This run uses the ASAP7 PDK with modified .lib files. The gates' delay, capacitance and power values were changed, so the results differ from those of the original ASAP7. The other PDK files (.lef, .gds, wire RC) are unchanged.

**src/rtl/inst_fetch_queue.sv**
```systemverilog
// Instruction-fetch front end: issues paired x/y lookups to the instruction cache
// and buffers returned {pc, inst} pairs in an in-order queue for the decoder.
module inst_fetch_queue #(
  parameter logic [31:0] RESET_PC = 32'h0,
  parameter int          FQ_WIDTH = 3,
  parameter int          FQ_DEPTH = 2**FQ_WIDTH
) (
  input  logic                clk,
  input  logic                rst,
  input  logic                rdy,
  output logic                en_rx,
  output logic [31:0]         pcx,
  input  logic                hitx,
  input  logic [31:0]         instx,
  output logic                en_ry,
  output logic [31:0]         pcy,
  input  logic                hity,
  input  logic [31:0]         insty,
  input  logic                br_en,
  input  logic [31:0]         br_target,
  output logic                out_valid,
  input  logic                out_ready,
  output logic [31:0]         out_pc,
  output logic [31:0]         out_inst,
  output logic [FQ_WIDTH:0]   fq_count
);

  localparam logic [0:0] ST_ISSUE = 1'b0;
  localparam logic [0:0] ST_WAIT  = 1'b1;

  localparam logic [FQ_WIDTH:0] DEPTH_C = FQ_DEPTH[FQ_WIDTH:0];
  localparam logic [FQ_WIDTH:0] TWO_C   = (FQ_WIDTH+1)'(2);

  logic [0:0]          state;
  logic [31:0]         pc;
  logic [FQ_WIDTH-1:0] head;
  logic [FQ_WIDTH-1:0] tail;
  logic [FQ_WIDTH:0]   count;

  logic [31:0] q_pc   [FQ_DEPTH];
  logic [31:0] q_inst [FQ_DEPTH];

  logic [FQ_WIDTH:0] free_slots;
  logic              lookup;
  logic              push_x;
  logic              push_y;
  logic              pop;
  logic [FQ_WIDTH:0] n_push;

  // A paired lookup needs room for both answers, so issue only with two free slots.
  assign free_slots = DEPTH_C - count;
  assign lookup     = rst && (state == ST_ISSUE) && (free_slots >= TWO_C);

  assign en_rx = lookup;
  assign en_ry = lookup;
  assign pcx   = pc;
  assign pcy   = pc + 32'd4;

  // A y hit is only usable when x also hit; otherwise the pair is re-fetched.
  assign push_x = (state == ST_WAIT) && hitx;
  assign push_y = push_x && hity;
  assign n_push = (FQ_WIDTH+1)'(push_x) + (FQ_WIDTH+1)'(push_y);

  assign out_valid = (count != '0);
  assign pop       = out_valid && out_ready;
  assign out_pc    = out_valid ? q_pc[head]   : 32'h0;
  assign out_inst  = out_valid ? q_inst[head] : 32'h0;
  assign fq_count  = count;

  // NOTE: sequential state uses non-blocking assignments so every register samples
  // pre-edge values, independent of block ordering.
  always_ff @(posedge clk or negedge rst) begin
    if (!rst) begin
      state <= ST_ISSUE;
      pc    <= RESET_PC;
      head  <= '0;
      tail  <= '0;
      count <= '0;
    end else if (rdy) begin
      if (br_en) begin
        state <= ST_ISSUE;
        pc    <= br_target & ~32'h3;
        head  <= '0;
        tail  <= '0;
        count <= '0;
      end else begin
        if (state == ST_ISSUE) begin
          if (lookup) state <= ST_WAIT;
        end else begin
          state <= ST_ISSUE;
          if (push_y)      pc <= pc + 32'd8;
          else if (push_x) pc <= pc + 32'd4;
        end
        head  <= head + FQ_WIDTH'(pop);
        tail  <= tail + n_push[FQ_WIDTH-1:0];
        count <= count + n_push - (FQ_WIDTH+1)'(pop);
      end
    end
  end

  // NOTE: queue storage has no reset; out_valid masks stale entries, so clearing
  // the array would only cost flops.
  always_ff @(posedge clk) begin
    if (rdy && !br_en) begin
      if (push_x) begin
        q_pc[tail]   <= pc;
        q_inst[tail] <= instx;
      end
      if (push_y) begin
        q_pc[tail + FQ_WIDTH'(1)]   <= pc + 32'd4;
        q_inst[tail + FQ_WIDTH'(1)] <= insty;
      end
    end
  end

endmodule

```
**config.mk**
```make
export PLATFORM = asap7
export DESIGN_NAME = inst_fetch_queue
export DESIGN_NICKNAME = d
export VERILOG_FILES = /design/src/rtl/inst_fetch_queue.sv
export SDC_FILE = /design/constraint.sdc
export NUM_CORES = 1
export LEC_CHECK = 0
export ABC_AREA = 0
export BC_NLDM_LIB_FILES = /design/modified/asap7sc7p5t_AO_RVT_FF_nldm_211120.lib /design/modified/asap7sc7p5t_INVBUF_RVT_FF_nldm_220122.lib /design/modified/asap7sc7p5t_OA_RVT_FF_nldm_211120.lib /design/modified/asap7sc7p5t_SIMPLE_RVT_FF_nldm_211120.lib /design/modified/asap7sc7p5t_SEQ_RVT_FF_nldm_220123.lib
export BUFFER_PORTS_ARGS = -buffer_cell BUFx2_ASAP7_75t_R
export CAP_MARGIN = 20
export CORE_MARGIN = 1
export CORE_UTILIZATION = 35
export CORNER = BC
export CTS_CLUSTER_DIAMETER = 15
export DETAILED_ROUTE_END_ITERATION = 12
export SYNTH_ARGS = -nofsm -noshare
export SYNTH_HDL_FRONTEND = slang
export SYNTH_SLANG_ARGS = --single-unit
```
**constraint.sdc**
```tcl
# times in ps, capacitances in fF
create_clock -name clk -period 150 [get_ports clk]
set_input_delay 22.5 -clock clk [delete_from_list [all_inputs] [get_ports clk]]
set_output_delay 22.5 -clock clk [all_outputs]
set_load 0.5 [all_outputs]
```
**asap7_excerpts/config.mk**
```make
# Excerpt of asap7/config.mk
# A value set with ?= is a default, which the design's own settings replace.
export DONT_USE_CELLS          = *x1p*_ASAP7* *xp*_ASAP7*
export DONT_USE_CELLS          += SDF* ICG*
export IO_PLACER_H             ?= M4
export IO_PLACER_V             ?= M5
export PLACE_DENSITY ?= 0.60
export MIN_ROUTING_LAYER       ?= M2
export MIN_CLK_ROUTING_LAYER   ?= M4
export MAX_ROUTING_LAYER       ?= M7
```
**asap7_excerpts/tech.lef**
```lef
# Excerpt of asap7/lef/asap7_tech_1x_201209.lef
LAYER M2
  TYPE ROUTING ;
  DIRECTION HORIZONTAL ;
  WIDTH 0.018 ;
  PITCH 0.045 0.036 ;
END M2
LAYER M3
  TYPE ROUTING ;
  DIRECTION VERTICAL ;
  PITCH 0.036 ;
  WIDTH 0.018 ;
END M3
LAYER M4
  TYPE ROUTING ;
  DIRECTION HORIZONTAL ;
  PITCH 0.048 ;
  WIDTH 0.024 ;
END M4
LAYER M5
  TYPE ROUTING ;
  DIRECTION VERTICAL ;
  PITCH 0.048 ;
  WIDTH 0.024 ;
END M5
LAYER M6
  TYPE ROUTING ;
  DIRECTION HORIZONTAL ;
  PITCH 0.064 ;
  WIDTH 0.032 ;
END M6
LAYER M7
  TYPE ROUTING ;
  DIRECTION VERTICAL ;
  PITCH 0.064 ;
  WIDTH 0.032 ;
  TYPE ROUTING ;
  DIRECTION VERTICAL ;
END M7
# Excerpt of asap7/lef/asap7sc7p5t_28_R_1x_220121a.lef
SITE asap7sc7p5t
  CLASS CORE ;
  SIZE 0.054 BY 0.270 ;
END asap7sc7p5t
```
**asap7_excerpts/setRC.tcl**
```tcl
# Excerpt of asap7/setRC.tcl
# Resistance in kohm and capacitance in fF, per um of wire. Final timing uses extracted values instead.
set_layer_rc -layer M2 -resistance 4.62311E-02 -capacitance 1.84542E-01
set_layer_rc -layer M3 -resistance 3.63251E-02 -capacitance 1.53955E-01
set_layer_rc -layer M4 -resistance 2.03083E-02 -capacitance 1.89434E-01
set_layer_rc -layer M5 -resistance 1.93005E-02 -capacitance 1.71593E-01
set_layer_rc -layer M6 -resistance 1.18619E-02 -capacitance 1.76146E-01
set_layer_rc -layer M7 -resistance 1.25311E-02 -capacitance 1.47030E-01
set_wire_rc -signal -resistance 3.23151E-02 -capacitance 1.73323E-01
set_wire_rc -clock -resistance 5.13971E-02 -capacitance 1.44549E-01
```
**asap7_excerpts/modified/cells.lib**
```liberty
/* modified .lib: these are not the original PDK's values */
/* Excerpt of the modified library that the flow read. Cells: for some kinds of gate, the type with
   the most total area after synthesis. Some cells of the worst setup path after layout are
   included. Delay tables are given for some arcs of that path, cut to the rows and columns near its
   slews and loads. Where several tables fit an arc's edges, the slowest sets its delay; tables that
   set no delay on this path are left out. The other tables are samples, cut to their first index
   points. Units and nominal conditions, the same in each file, are given once. Other cells,
   attributes and tables are omitted. */
/* /design/modified/asap7sc7p5t_AO_RVT_FF_nldm_211120.lib (modified) */
library (asap7sc7p5t_AO_RVT_FF_nldm_211120) {
  delay_model : table_lookup;
  capacitive_load_unit (1,ff);
  leakage_power_unit : "1pW";
  time_unit : "1ps";
  voltage_unit : "1V";
  nom_voltage : 0.77;
  lu_table_template (delay_template_7x7_x1) {
    variable_1 : input_net_transition;
    variable_2 : total_output_net_capacitance;
  }
  power_lut_template (power_template_7x7_x1) {
    variable_1 : input_transition_time;
    variable_2 : total_output_net_capacitance;
  }
  cell (AO21x1_ASAP7_75t_R) {
    area : 0.08748;
    leakage_power () {
      value : 113.181;
    }
    pin (Y) {
      direction : output;
      function : "(A1 * A2) + (B)";
      timing () {
        related_pin : "A1";
        timing_sense : positive_unate;
        timing_type : combinational;
        cell_rise (delay_template_7x7_x1) {
          index_1 ("5, 10, 20");
          index_2 ("0.72, 1.44, 2.88");
          values ( \
            "7.62941, 9.03687, 11.5579", \
            "8.17265, 9.58241, 12.1", \
            "9.07209, 10.5076, 13.0521" \
          );
        }
      }
      internal_power () {
        related_pin : "B";
        when : "(!A1 * !A2)";
        rise_power (power_template_7x7_x1) {
          index_1 ("5, 10");
          index_2 ("0.72, 1.44, 2.88");
          values ( \
            "0.067264, 0.0704284, 0.0731727", \
            "0.0640343, 0.0666382, 0.0694786" \
          );
        }
      }
    }
    pin (A1) {
      direction : input;
      capacitance : 0.545607;
    }
    pin (A2) {
      direction : input;
      capacitance : 0.558072;
    }
    pin (B) {
      direction : input;
      capacitance : 0.558327;
    }
  }
}
/* /design/modified/asap7sc7p5t_INVBUF_RVT_FF_nldm_220122.lib (modified) */
library (asap7sc7p5t_INVBUF_RVT_FF_nldm_211120) {
  lu_table_template (delay_template_7x7_x1) {
    variable_1 : input_net_transition;
    variable_2 : total_output_net_capacitance;
  }
  cell (BUFx12f_ASAP7_75t_R) {
    area : 0.26244;
    pin (Y) {
      direction : output;
      function : "A";
      timing () {
        related_pin : "A";
        timing_sense : positive_unate;
        timing_type : combinational;
        cell_rise (delay_template_7x7_x1) {
          index_1 ("5, 10");
          index_2 ("5.76, 11.52, 23.04");
          values ( \
            "6.47323, 7.4959, 9.26409", \
            "7.30956, 8.32997, 10.0966" \
          );
        }
      }
    }
    pin (A) {
      direction : input;
      capacitance : 2.21149;
    }
  }
  cell (BUFx2_ASAP7_75t_R) {
    area : 0.0729;
    leakage_power () {
      value : 118.291;
    }
    pin (Y) {
      direction : output;
      function : "A";
    }
    pin (A) {
      direction : input;
      capacitance : 0.490486;
    }
  }
  cell (INVx1_ASAP7_75t_R) {
    area : 0.04374;
    leakage_power () {
      value : 48.5981;
    }
    pin (Y) {
      direction : output;
      function : "!A";
      timing () {
        related_pin : "A";
        timing_sense : negative_unate;
        timing_type : combinational;
        cell_rise (delay_template_7x7_x1) {
          index_1 ("5, 10");
          index_2 ("0.72, 1.44");
          values ( \
            "2.67699, 3.69488", \
            "3.4388, 4.56165" \
          );
        }
      }
    }
    pin (A) {
      direction : input;
      capacitance : 0.492276;
    }
  }
}
/* /design/modified/asap7sc7p5t_OA_RVT_FF_nldm_211120.lib (modified) */
library (asap7sc7p5t_OA_RVT_FF_nldm_211120) {
  lu_table_template (delay_template_7x7_x1) {
    variable_1 : input_net_transition;
    variable_2 : total_output_net_capacitance;
  }
  power_lut_template (power_template_7x7_x1) {
    variable_1 : input_transition_time;
    variable_2 : total_output_net_capacitance;
  }
  cell (OA211x2_ASAP7_75t_R) {
    area : 0.11664;
    leakage_power () {
      value : 188.976;
    }
    pin (Y) {
      direction : output;
      function : "(A1 * B * C) + (A2 * B * C)";
      timing () {
        related_pin : "B";
        timing_sense : positive_unate;
        timing_type : combinational;
        when : "(A1 * A2 * C)";
        cell_fall (delay_template_7x7_x1) {
          index_1 ("5, 10");
          index_2 ("1.44, 2.88");
          values ( \
            "14.3197, 15.9319", \
            "15.2065, 16.8169" \
          );
        }
      }
      internal_power () {
        related_pin : "C";
        when : "(!A1 * A2 * B)";
        rise_power (power_template_7x7_x1) {
          index_1 ("5, 10, 20");
          index_2 ("1.44, 2.88, 5.76");
          values ( \
            "0.140285, 0.143953, 0.149597", \
            "0.138984, 0.142527, 0.148221", \
            "0.13737, 0.140363, 0.142109" \
          );
        }
      }
    }
    pin (A1) {
      direction : input;
      capacitance : 0.470814;
    }
    pin (A2) {
      direction : input;
      capacitance : 0.496265;
    }
    pin (B) {
      direction : input;
      capacitance : 0.380205;
    }
    pin (C) {
      direction : input;
      capacitance : 0.389117;
    }
  }
}
/* /design/modified/asap7sc7p5t_SIMPLE_RVT_FF_nldm_211120.lib (modified) */
library (asap7sc7p5t_SIMPLE_RVT_FF_nldm_250407) {
  lu_table_template (delay_template_7x7) {
    variable_1 : input_net_transition;
    variable_2 : total_output_net_capacitance;
  }
  cell (AND3x1_ASAP7_75t_R) {
    area : 0.08748;
    cell_leakage_power : 85.1166;
    leakage_power () {
      value : 85.1166;
    }
    pin (Y) {
      direction : output;
      function : "(A * B * C)";
      timing () {
        related_pin : "A";
        timing_sense : positive_unate;
        timing_type : combinational;
        cell_rise (delay_template_7x7) {
          index_1 ("5, 10, 20");
          index_2 ("0.72, 1.44");
          values ( \
            "14.431, 16.7764", \
            "15.5814, 17.9138", \
            "17.8619, 20.2065" \
          );
        }
      }
    }
    pin (A) {
      direction : input;
      capacitance : 0.601056;
    }
    pin (B) {
      direction : input;
      capacitance : 0.563451;
    }
    pin (C) {
      direction : input;
      capacitance : 0.593784;
    }
  }
  cell (FAx1_ASAP7_75t_R) {
    area : 0.20412;
    cell_leakage_power : 202.148;
    leakage_power () {
      value : 202.148;
    }
    pin (CON) {
      direction : output;
      function : "(!A * !B) + (!A * !CI) + (!B * !CI)";
      timing () {
        related_pin : "A";
        timing_sense : negative_unate;
        timing_type : combinational;
        cell_rise (delay_template_7x7) {
          index_1 ("5, 10, 20");
          index_2 ("0.72, 1.44");
          values ( \
            "12.3606, 15.6869", \
            "13.5524, 16.8898", \
            "15.7325, 19.0698" \
          );
        }
      }
    }
    pin (SN) {
      direction : output;
      function : "(A * B * !CI) + (A * !B * CI) + (!A * B * CI) + (!A * !B * !CI)";
    }
    pin (A) {
      direction : input;
      capacitance : 1.83895;
    }
    pin (B) {
      direction : input;
      capacitance : 2.01778;
    }
    pin (CI) {
      direction : input;
      capacitance : 1.48616;
    }
  }
  cell (NAND2x1_ASAP7_75t_R) {
    area : 0.08748;
    cell_leakage_power : 160.65;
    leakage_power () {
      value : 160.65;
    }
    pin (Y) {
      direction : output;
      function : "(!A) + (!B)";
      timing () {
        related_pin : "A";
        timing_sense : negative_unate;
        timing_type : combinational;
        cell_fall (delay_template_7x7) {
          index_1 ("5, 10");
          index_2 ("0.72, 1.44");
          values ( \
            "4.02518, 5.09015", \
            "4.63397, 5.81631" \
          );
        }
      }
    }
    pin (A) {
      direction : input;
      capacitance : 1.01424;
    }
    pin (B) {
      direction : input;
      capacitance : 1.01572;
    }
  }
  cell (NOR2x1_ASAP7_75t_R) {
    area : 0.08748;
    cell_leakage_power : 94.4982;
    leakage_power () {
      value : 94.4982;
    }
    pin (Y) {
      direction : output;
      function : "(!A * !B)";
      timing () {
        related_pin : "A";
        timing_sense : negative_unate;
        timing_type : combinational;
        cell_rise (delay_template_7x7) {
          index_1 ("5, 10, 20");
          index_2 ("0.72, 1.44, 2.88");
          values ( \
            "5.49154, 7.02048, 10.0109", \
            "6.47794, 8.05568, 11.061", \
            "7.74874, 9.62984, 12.9693" \
          );
        }
      }
    }
    pin (A) {
      direction : input;
      capacitance : 0.795291;
    }
    pin (B) {
      direction : input;
      capacitance : 0.806059;
    }
  }
  cell (OR3x1_ASAP7_75t_R) {
    area : 0.08748;
    cell_leakage_power : 93.1926;
    leakage_power () {
      value : 93.1926;
    }
    pin (Y) {
      direction : output;
      function : "(A) + (B) + (C)";
      timing () {
        related_pin : "B";
        timing_sense : positive_unate;
        timing_type : combinational;
        cell_fall (delay_template_7x7) {
          index_1 ("5, 10");
          index_2 ("0.72, 1.44");
          values ( \
            "10.185, 11.5441", \
            "10.7456, 12.1013" \
          );
        }
      }
    }
    pin (A) {
      direction : input;
      capacitance : 0.503345;
    }
    pin (B) {
      direction : input;
      capacitance : 0.472154;
    }
    pin (C) {
      direction : input;
      capacitance : 0.497626;
    }
  }
  cell (TIEHIx1_ASAP7_75t_R) {
    area : 0.04374;
    cell_leakage_power : 1.26268;
    leakage_power () {
      value : 1.26268;
    }
    pin (H) {
      direction : output;
      function : "1";
    }
  }
  cell (XNOR2x2_ASAP7_75t_R) {
    area : 0.16038;
    cell_leakage_power : 344.234;
    leakage_power () {
      value : 344.234;
    }
    pin (Y) {
      direction : output;
      function : "(A * B) + (!A * !B)";
      timing () {
        related_pin : "A";
        timing_sense : non_unate;
        timing_type : combinational;
        cell_rise (delay_template_7x7) {
          index_1 ("5, 10, 20");
          index_2 ("1.44, 2.88, 5.76");
          values ( \
            "19.4912, 21.6225, 25.4491", \
            "20.5773, 22.7137, 26.5364", \
            "22.4781, 24.6118, 28.4444" \
          );
        }
      }
    }
    pin (A) {
      direction : input;
      capacitance : 0.919904;
    }
    pin (B) {
      direction : input;
      capacitance : 0.862189;
    }
  }
}
/* /design/modified/asap7sc7p5t_SEQ_RVT_FF_nldm_220123.lib (modified) */
library (asap7sc7p5t_SEQ_RVT_FF_nldm_220123) {
  lu_table_template (delay_template_7x7) {
    variable_1 : input_net_transition;
    variable_2 : total_output_net_capacitance;
  }
  power_lut_template (passive_power_template_7x1) {
    variable_1 : input_transition_time;
  }
  cell (DFFASRHQNx1_ASAP7_75t_R) {
    area : 0.37908;
    pin (QN) {
      direction : output;
      function : "IQN";
      timing () {
        related_pin : "CLK";
        timing_sense : non_unate;
        timing_type : rising_edge;
        cell_rise (delay_template_7x7) {
          index_1 ("10, 20, 40");
          index_2 ("1.44, 2.88");
          values ( \
            "29.8207, 33.9617", \
            "31.7435, 35.8842", \
            "34.5315, 38.6733" \
          );
        }
      }
    }
    pin (CLK) {
      direction : input;
      capacitance : 0.437742;
    }
    pin (D) {
      direction : input;
      capacitance : 0.542383;
    }
    pin (RESETN) {
      direction : input;
      capacitance : 0.698531;
    }
    pin (SETN) {
      direction : input;
      capacitance : 1.01308;
    }
    ff (IQN,IQNN) {
      clear : "!SETN";
      clocked_on : "CLK";
      next_state : "!D";
      preset : "!RESETN";
    }
  }
  cell (DFFHQNx1_ASAP7_75t_R) {
    area : 0.2916;
    leakage_power () {
      value : 218.512;
    }
    pin (QN) {
      direction : output;
      function : "IQN";
    }
    pin (CLK) {
      direction : input;
      capacitance : 0.454149;
      internal_power () {
        when : "(!D * !QN)";
        fall_power (passive_power_template_7x1) {
          index_1 ("5, 10");
          values ( \
            "0.693441, 0.687844" \
          );
        }
      }
    }
    pin (D) {
      direction : input;
      capacitance : 0.540574;
    }
    ff (IQN,IQNN) {
      clocked_on : "CLK";
      next_state : "!D";
    }
  }
}
```
(results with the modified .lib)
Cells and area after synthesis, for the excerpt's cell types
- cells by type (cell type ; count ; total area (um^2)):
    DFFHQNx1 ; 496 ; 144.634
    OA211x2 ; 374 ; 43.623
    AO21x1 ; 487 ; 42.603
    BUFx2 ; 379 ; 27.629
    NAND2x1 ; 302 ; 26.419
    NOR2x1 ; 217 ; 18.983
    DFFASRHQNx1 ; 41 ; 15.542
    INVx1 ; 323 ; 14.128
    OR3x1 ; 113 ; 9.885
    AND3x1 ; 48 ; 4.199
    XNOR2x2 ; 18 ; 2.887
    BUFx12f ; 1 ; 0.262
    FAx1 ; 1 ; 0.204
    TIEHIx1 ; 1 ; 0.044
    other types (33) ; 660 ; 82.727
    all cells ; 3461 ; 433.770

Slew, load and delay along the final worst setup path
Extracted parasitics: loads include the wires, and delays are computed at the effective capacitance, not at the whole load.
- path type: flip-flop to output port
- clock arrival at the launching flip-flop: 40.4 ps
- arc by arc (cell type ; pins ; edge in and out ; input wire delay (ps) ; input slew (ps) ; fanout ; load capacitance (fF) ; arc delay (ps)):
    DFFASRHQNx1 ; CLK to QN ; rise to rise ; 0.0 ; 11.4 ; 2 ; 1.85 ; 31.2
    BUFx6f ; A to Y ; rise to rise ; 0.1 ; 15.1 ; 3 ; 6.19 ; 8.4
    BUFx12f ; A to Y ; rise to rise ; 0.4 ; 5.8 ; 8 ; 13.68 ; 6.2
    BUFx4f ; A to Y ; rise to rise ; 2.3 ; 9.9 ; 1 ; 2.36 ; 7.3
    BUFx12f ; A to Y ; rise to rise ; 0.2 ; 3.8 ; 6 ; 11.01 ; 6.3
    BUFx6f ; A to Y ; rise to rise ; 2.8 ; 10.4 ; 1 ; 2.28 ; 6.8
    BUFx12f ; A to Y ; rise to rise ; 0.2 ; 3.2 ; 6 ; 8.82 ; 6.3
    NAND2x1 ; A to Y ; rise to fall ; 1.0 ; 6.1 ; 1 ; 0.67 ; 4.1
    OA211x2 ; B to Y ; fall to fall ; 0.1 ; 5.8 ; 1 ; 0.54 ; 13.4
    OR3x1 ; B to Y ; fall to fall ; 0.0 ; 5.0 ; 1 ; 0.45 ; 9.7
    OA211x2 ; B to Y ; fall to fall ; 0.0 ; 4.0 ; 1 ; 0.91 ; 13.5
    BUFx3 ; A to Y ; fall to fall ; 0.1 ; 5.5 ; 1 ; 0.64 ; 6.3
- arrival: 167.3 ps
- required time: 127.5 ps
- path slack: -39.8 ps

(results with the modified .lib)
==> summary by stage <==
Pwr
Overall power consumption after layout is estimated at 20.83 mW. The power density over the cells is 38080 nW/um2. The peak ir drop on the vdd network is 0.01191 V. The analysis attributes to cell leakage a power of between 600 and 700 nW.

Clocking
Clock tree synthesis inserted a total of 34 buffers. The total number of H-tree levels is 2. Clock-pin slew was measured on the worst setup and hold paths at 11 ps. The clock insertion delay at the later pin of the skew report is 42 ps. The root buffer cell is BUFx8. The CTS tree is built. The clock drives 537 sinks. No sink is reached through more buffers than the 3 on the longest clock path.

Critical path
STA classifies the critical path endpoint as an output pin. The largest single stage delay on the critical path is about 31 ps. STA classifies the critical path startpoint as a register. The slowest stage of the critical path is the DFFASRHQNx1 cell. Grouping stages by cell kind, the critical path spends the most delay in buffers and inverters. Walking the worst path, the cells encountered are BUFx6f -> BUFx12f -> BUFx4f -> BUFx12f -> BUFx6f -> BUFx12f -> NAND2x1 -> OA211x2 -> OR3x1 -> OA211x2 -> BUFx3. The most prevalent standard cell on the critical path is BUFx12f. Data on the critical path arrives at its endpoint at 167 ps. The sum of buffers and inverters on the critical path is 7.

STA puts the critical path data required time at roughly 130 ps. Of all nets on the critical path, the largest fanout is 8. The critical path class is register to output pin.

STA
The final-report hold violation count is 0. Of the available clock period, the critical path in the final layout requires 126.6%. Derived from the worst setup path, the maximum achievable clock frequency is 5267 MHz. The total of endpoints with negative setup slack in the final report is 512. The final hold slack is 2.250 ps. Measured against its own limit, the worst slew margin works out to 69.79%. At the pin with the least slew margin, the transition time is between 90 and 100 ps. The max-slew violation total from the final report was 0.

Setup repair after global routing could not meet its margin everywhere. Clock skew on the completed layout was measured at 6.389 ps. The routed design could run at a clock period as short as 189.8 ps.

Across all setup checks in the final design, the least slack found is -39.85 ps.

Routing
The number of design rule violations left after detail routing is 0. The number of vias per cell is 8.838. The detail route stage leaves a number of antenna-violating nets equal to 0. Dividing the detail-routed wire length by the instance count gives 3.462 um.

The count of vias placed by the detailed router is around 40000. The pre-antenna-repair detailed-routing pass consisted of 6 iterations. The number of design-rule violations left by the first detailed-router iteration is ~1200.

The routed design has 15.69 mm of wire.

Synth
The number of warnings printed during yosys synthesis is 1. The share of synthesized area occupied by flip-flops and latches is between 30% and 40%. Summing every instance area after synthesis gives 433.8 um2. The synthesized netlist devotes roughly 16% of its cell area to simple gates. Dividing the synthesized area by the synthesized cell count gives 0.1253 um2.

The combinational family with the most area after synthesis is compound AO/OA/AOI/OAI gates. The total of flip-flops plus latches after synthesis is between 500 and 600. The share of the synthesized area in compound gates (AO/OA/AOI/OAI) is 35.24%. The number of different library cells used by synthesis comes to 47. The share of the synthesized netlist area taken by xor and xnor gates is 0.8235%. The synthesized instance count is 3461. The adder-cell share of the synthesized area is 0.04706%.

Run status
The checks that failed: negative setup slack. The flow ran to the end, but the final reports show violations.

Die
In this run the vertical extent of the chip is 37.20 um. After floorplanning, the core was sized to cover 1234 um2. The starting density of the core is 35.15%. Pin placement for this block handled 238 I/O pins. The area of the die is 1384 um2. The die boundary width is ~37 um. The number of cell rows is 130.

Global route
The layer flagged by global routing as most heavily used is M2. Global routing used roughly an eighth of the available tracks. The number of global-route vias before repair is 33020. The global-route M2 utilization is ~30%. Entering global routing, the biggest net connects 83 pins. For this run, global-route usage on M4 was measured as 2.631%. For this run the aggregate overflow at the end of global routing stands at 0. In the global route stage, M3 resource usage came out at 26.66%. The first global-routing pass estimated roughly 21 mm of wire.

Cells and area
The count of antenna diodes in the layout is 0. The share of final-layout standard cells stronger than drive strength 1 is 40.85%. In the layout the commonest cells are DFFHQNx1, AO21x1, BUFx3, OA211x2, BUFx2. The layout overhead on the synthesized area is 26.15%. Leaving out fill and tap cells, the most frequent cell in the layout is DFFHQNx1. The number of nets at the end of the flow is approximately 4300.

Placement
The congestion estimate from routability-driven global placement came to 0.5871. Detailed placement finished with a half-perimeter wire length of 9.944 mm. The number of buffers inserted by port buffering is ~230.

Worst hold path
The worst hold path belongs to the class primary input to register.

Run
The max-capacitance violation count is 0.
==> cells in the mapped netlist, drive strengths merged <==
cell type  instances  area share [%]
OA31               1           0.050
NOR3               1           0.067
OR4               17            0.40
AND4               8            0.19
NAND2            304             6.2
AO221            161             5.4
FA                 1           0.047
OA222              2           0.081
DFFHQN           496              33
NOR2             220             4.5
AOI21             30            0.81
AND5               6            0.28
OAI21             34            0.91
OAI22             21            0.71
OR2               21            0.42
INV              325             3.3
AND3              51             1.1
AO222             14            0.56
AOI211             4            0.16
TIEHI              1           0.010
AO22              14            0.42
OA22               1           0.034
AO21             493              10
AO32             182             4.9
XOR2               1           0.037
AOI22             16            0.54
OA21              27            0.64
OA211            374              10
OR3              113             2.3
BUF              414             7.3
XNOR2             21            0.79
DFFASRHQN         41             3.6
OR5               11            0.30
AND2              34            0.69
TIELO              1           0.010
==> power by group <==
part | switching, mW | internal, mW | leakage [nW]
combinational | 4.47 | 5.21 | 510
sequential | 0.505 | 6.63 | 111
clock | 1.94 | 2.08 | 17.3
total | 6.92 | 13.9 | 639
==> cell type report <==
type                    count  area (um2)
fillers                  6087       686.7
multi-input cells        2183       234.0
flip-flops and latches    537       160.2
repair buffers           1054       113.5
inverters                 325       14.52
clock buffers              44       11.47
well taps                 326       9.506
tie cells                  47       2.056
clock inverters            16       2.041
==> cells by family after synthesis <==
family	after synthesis
XOR/XNOR	22
buffers and inverters	739
AO/OA/AOI/OAI	1374
flip-flops	537
other	2
AND/OR/NAND/NOR	786
adder cells (fa/ha/maj)	1
==> path summary, 6_finish.rpt <==
kind | start | to | slack, ps | cells after the start
setup / recovery | head[0] | out_inst[26] | -40 | 11
hold / removal | insty[4] | q_inst[2][4] | 2 | 3
setup reg to reg | state | q_inst[1][6] | -13 | 11
hold reg to reg | q_pc[1][11] | q_pc[1][11] | 24 | 1
max in group asynchronous | rst | head[1] | 121 | 4
min in group asynchronous | rst | pcx[27] | 6 | 4
==> routing by layer <==
metal | vias up | routed length, um
M7 | - | 0
M6 | 0 | 17
M5 | 6 | 325
M4 | 351 | 2202
M3 | 3685 | 7800
M2 | 22160 | 5343
M1 | 13860 | -
==> state kept, by name, indices dropped and copies added (netlist names) <==
| name | count |
|---|---|
| fq_count | 4 |
| head | 3 |
| pcx | 30 |
| q_inst | 256 |
| q_pc | 240 |
| state | 1 |
| tail | 3 |
==> through the flow <==
step                      worst slack, ps  cells  TNS (ps)  instance area, um2  utilization (%)
after global placement             -9.357   4050    -57.96               472.8            38.32
after detailed placement           -9.944   4050    -76.33               472.8            38.32
after CTS                          -39.44   4406     -2802               524.3            42.49
after global routing               -41.85   4532     -6004               547.2            44.35
final                              -39.85   4532     -4976               547.2            44.35
after floorplan                    -26.57   3506    -29.63               435.7                -
==> repair_timing <==
item	in CTS	in global routing
hold buffers	187	1
gates resized for setup	329	246
pin swaps	125	194
gates cloned	29	36
setup buffers	85	111
endpoints found under the setup margin	198	426
hold endpoints to repair	298	7
==> worst reg2reg max path, stage delays in order (launching register included) <==
cell and delay, ps:
DFFASRHQNx1 30, INVx2 5, BUFx3 6, BUFx6f 6
AND5x2 20, BUFx6f 7, BUFx6f 16, AND3x4 20
OR2x6 12, BUFx12f 11, NOR2x2 11, AO221x1 13
Note: power is estimated with default switching activity, not from simulation.
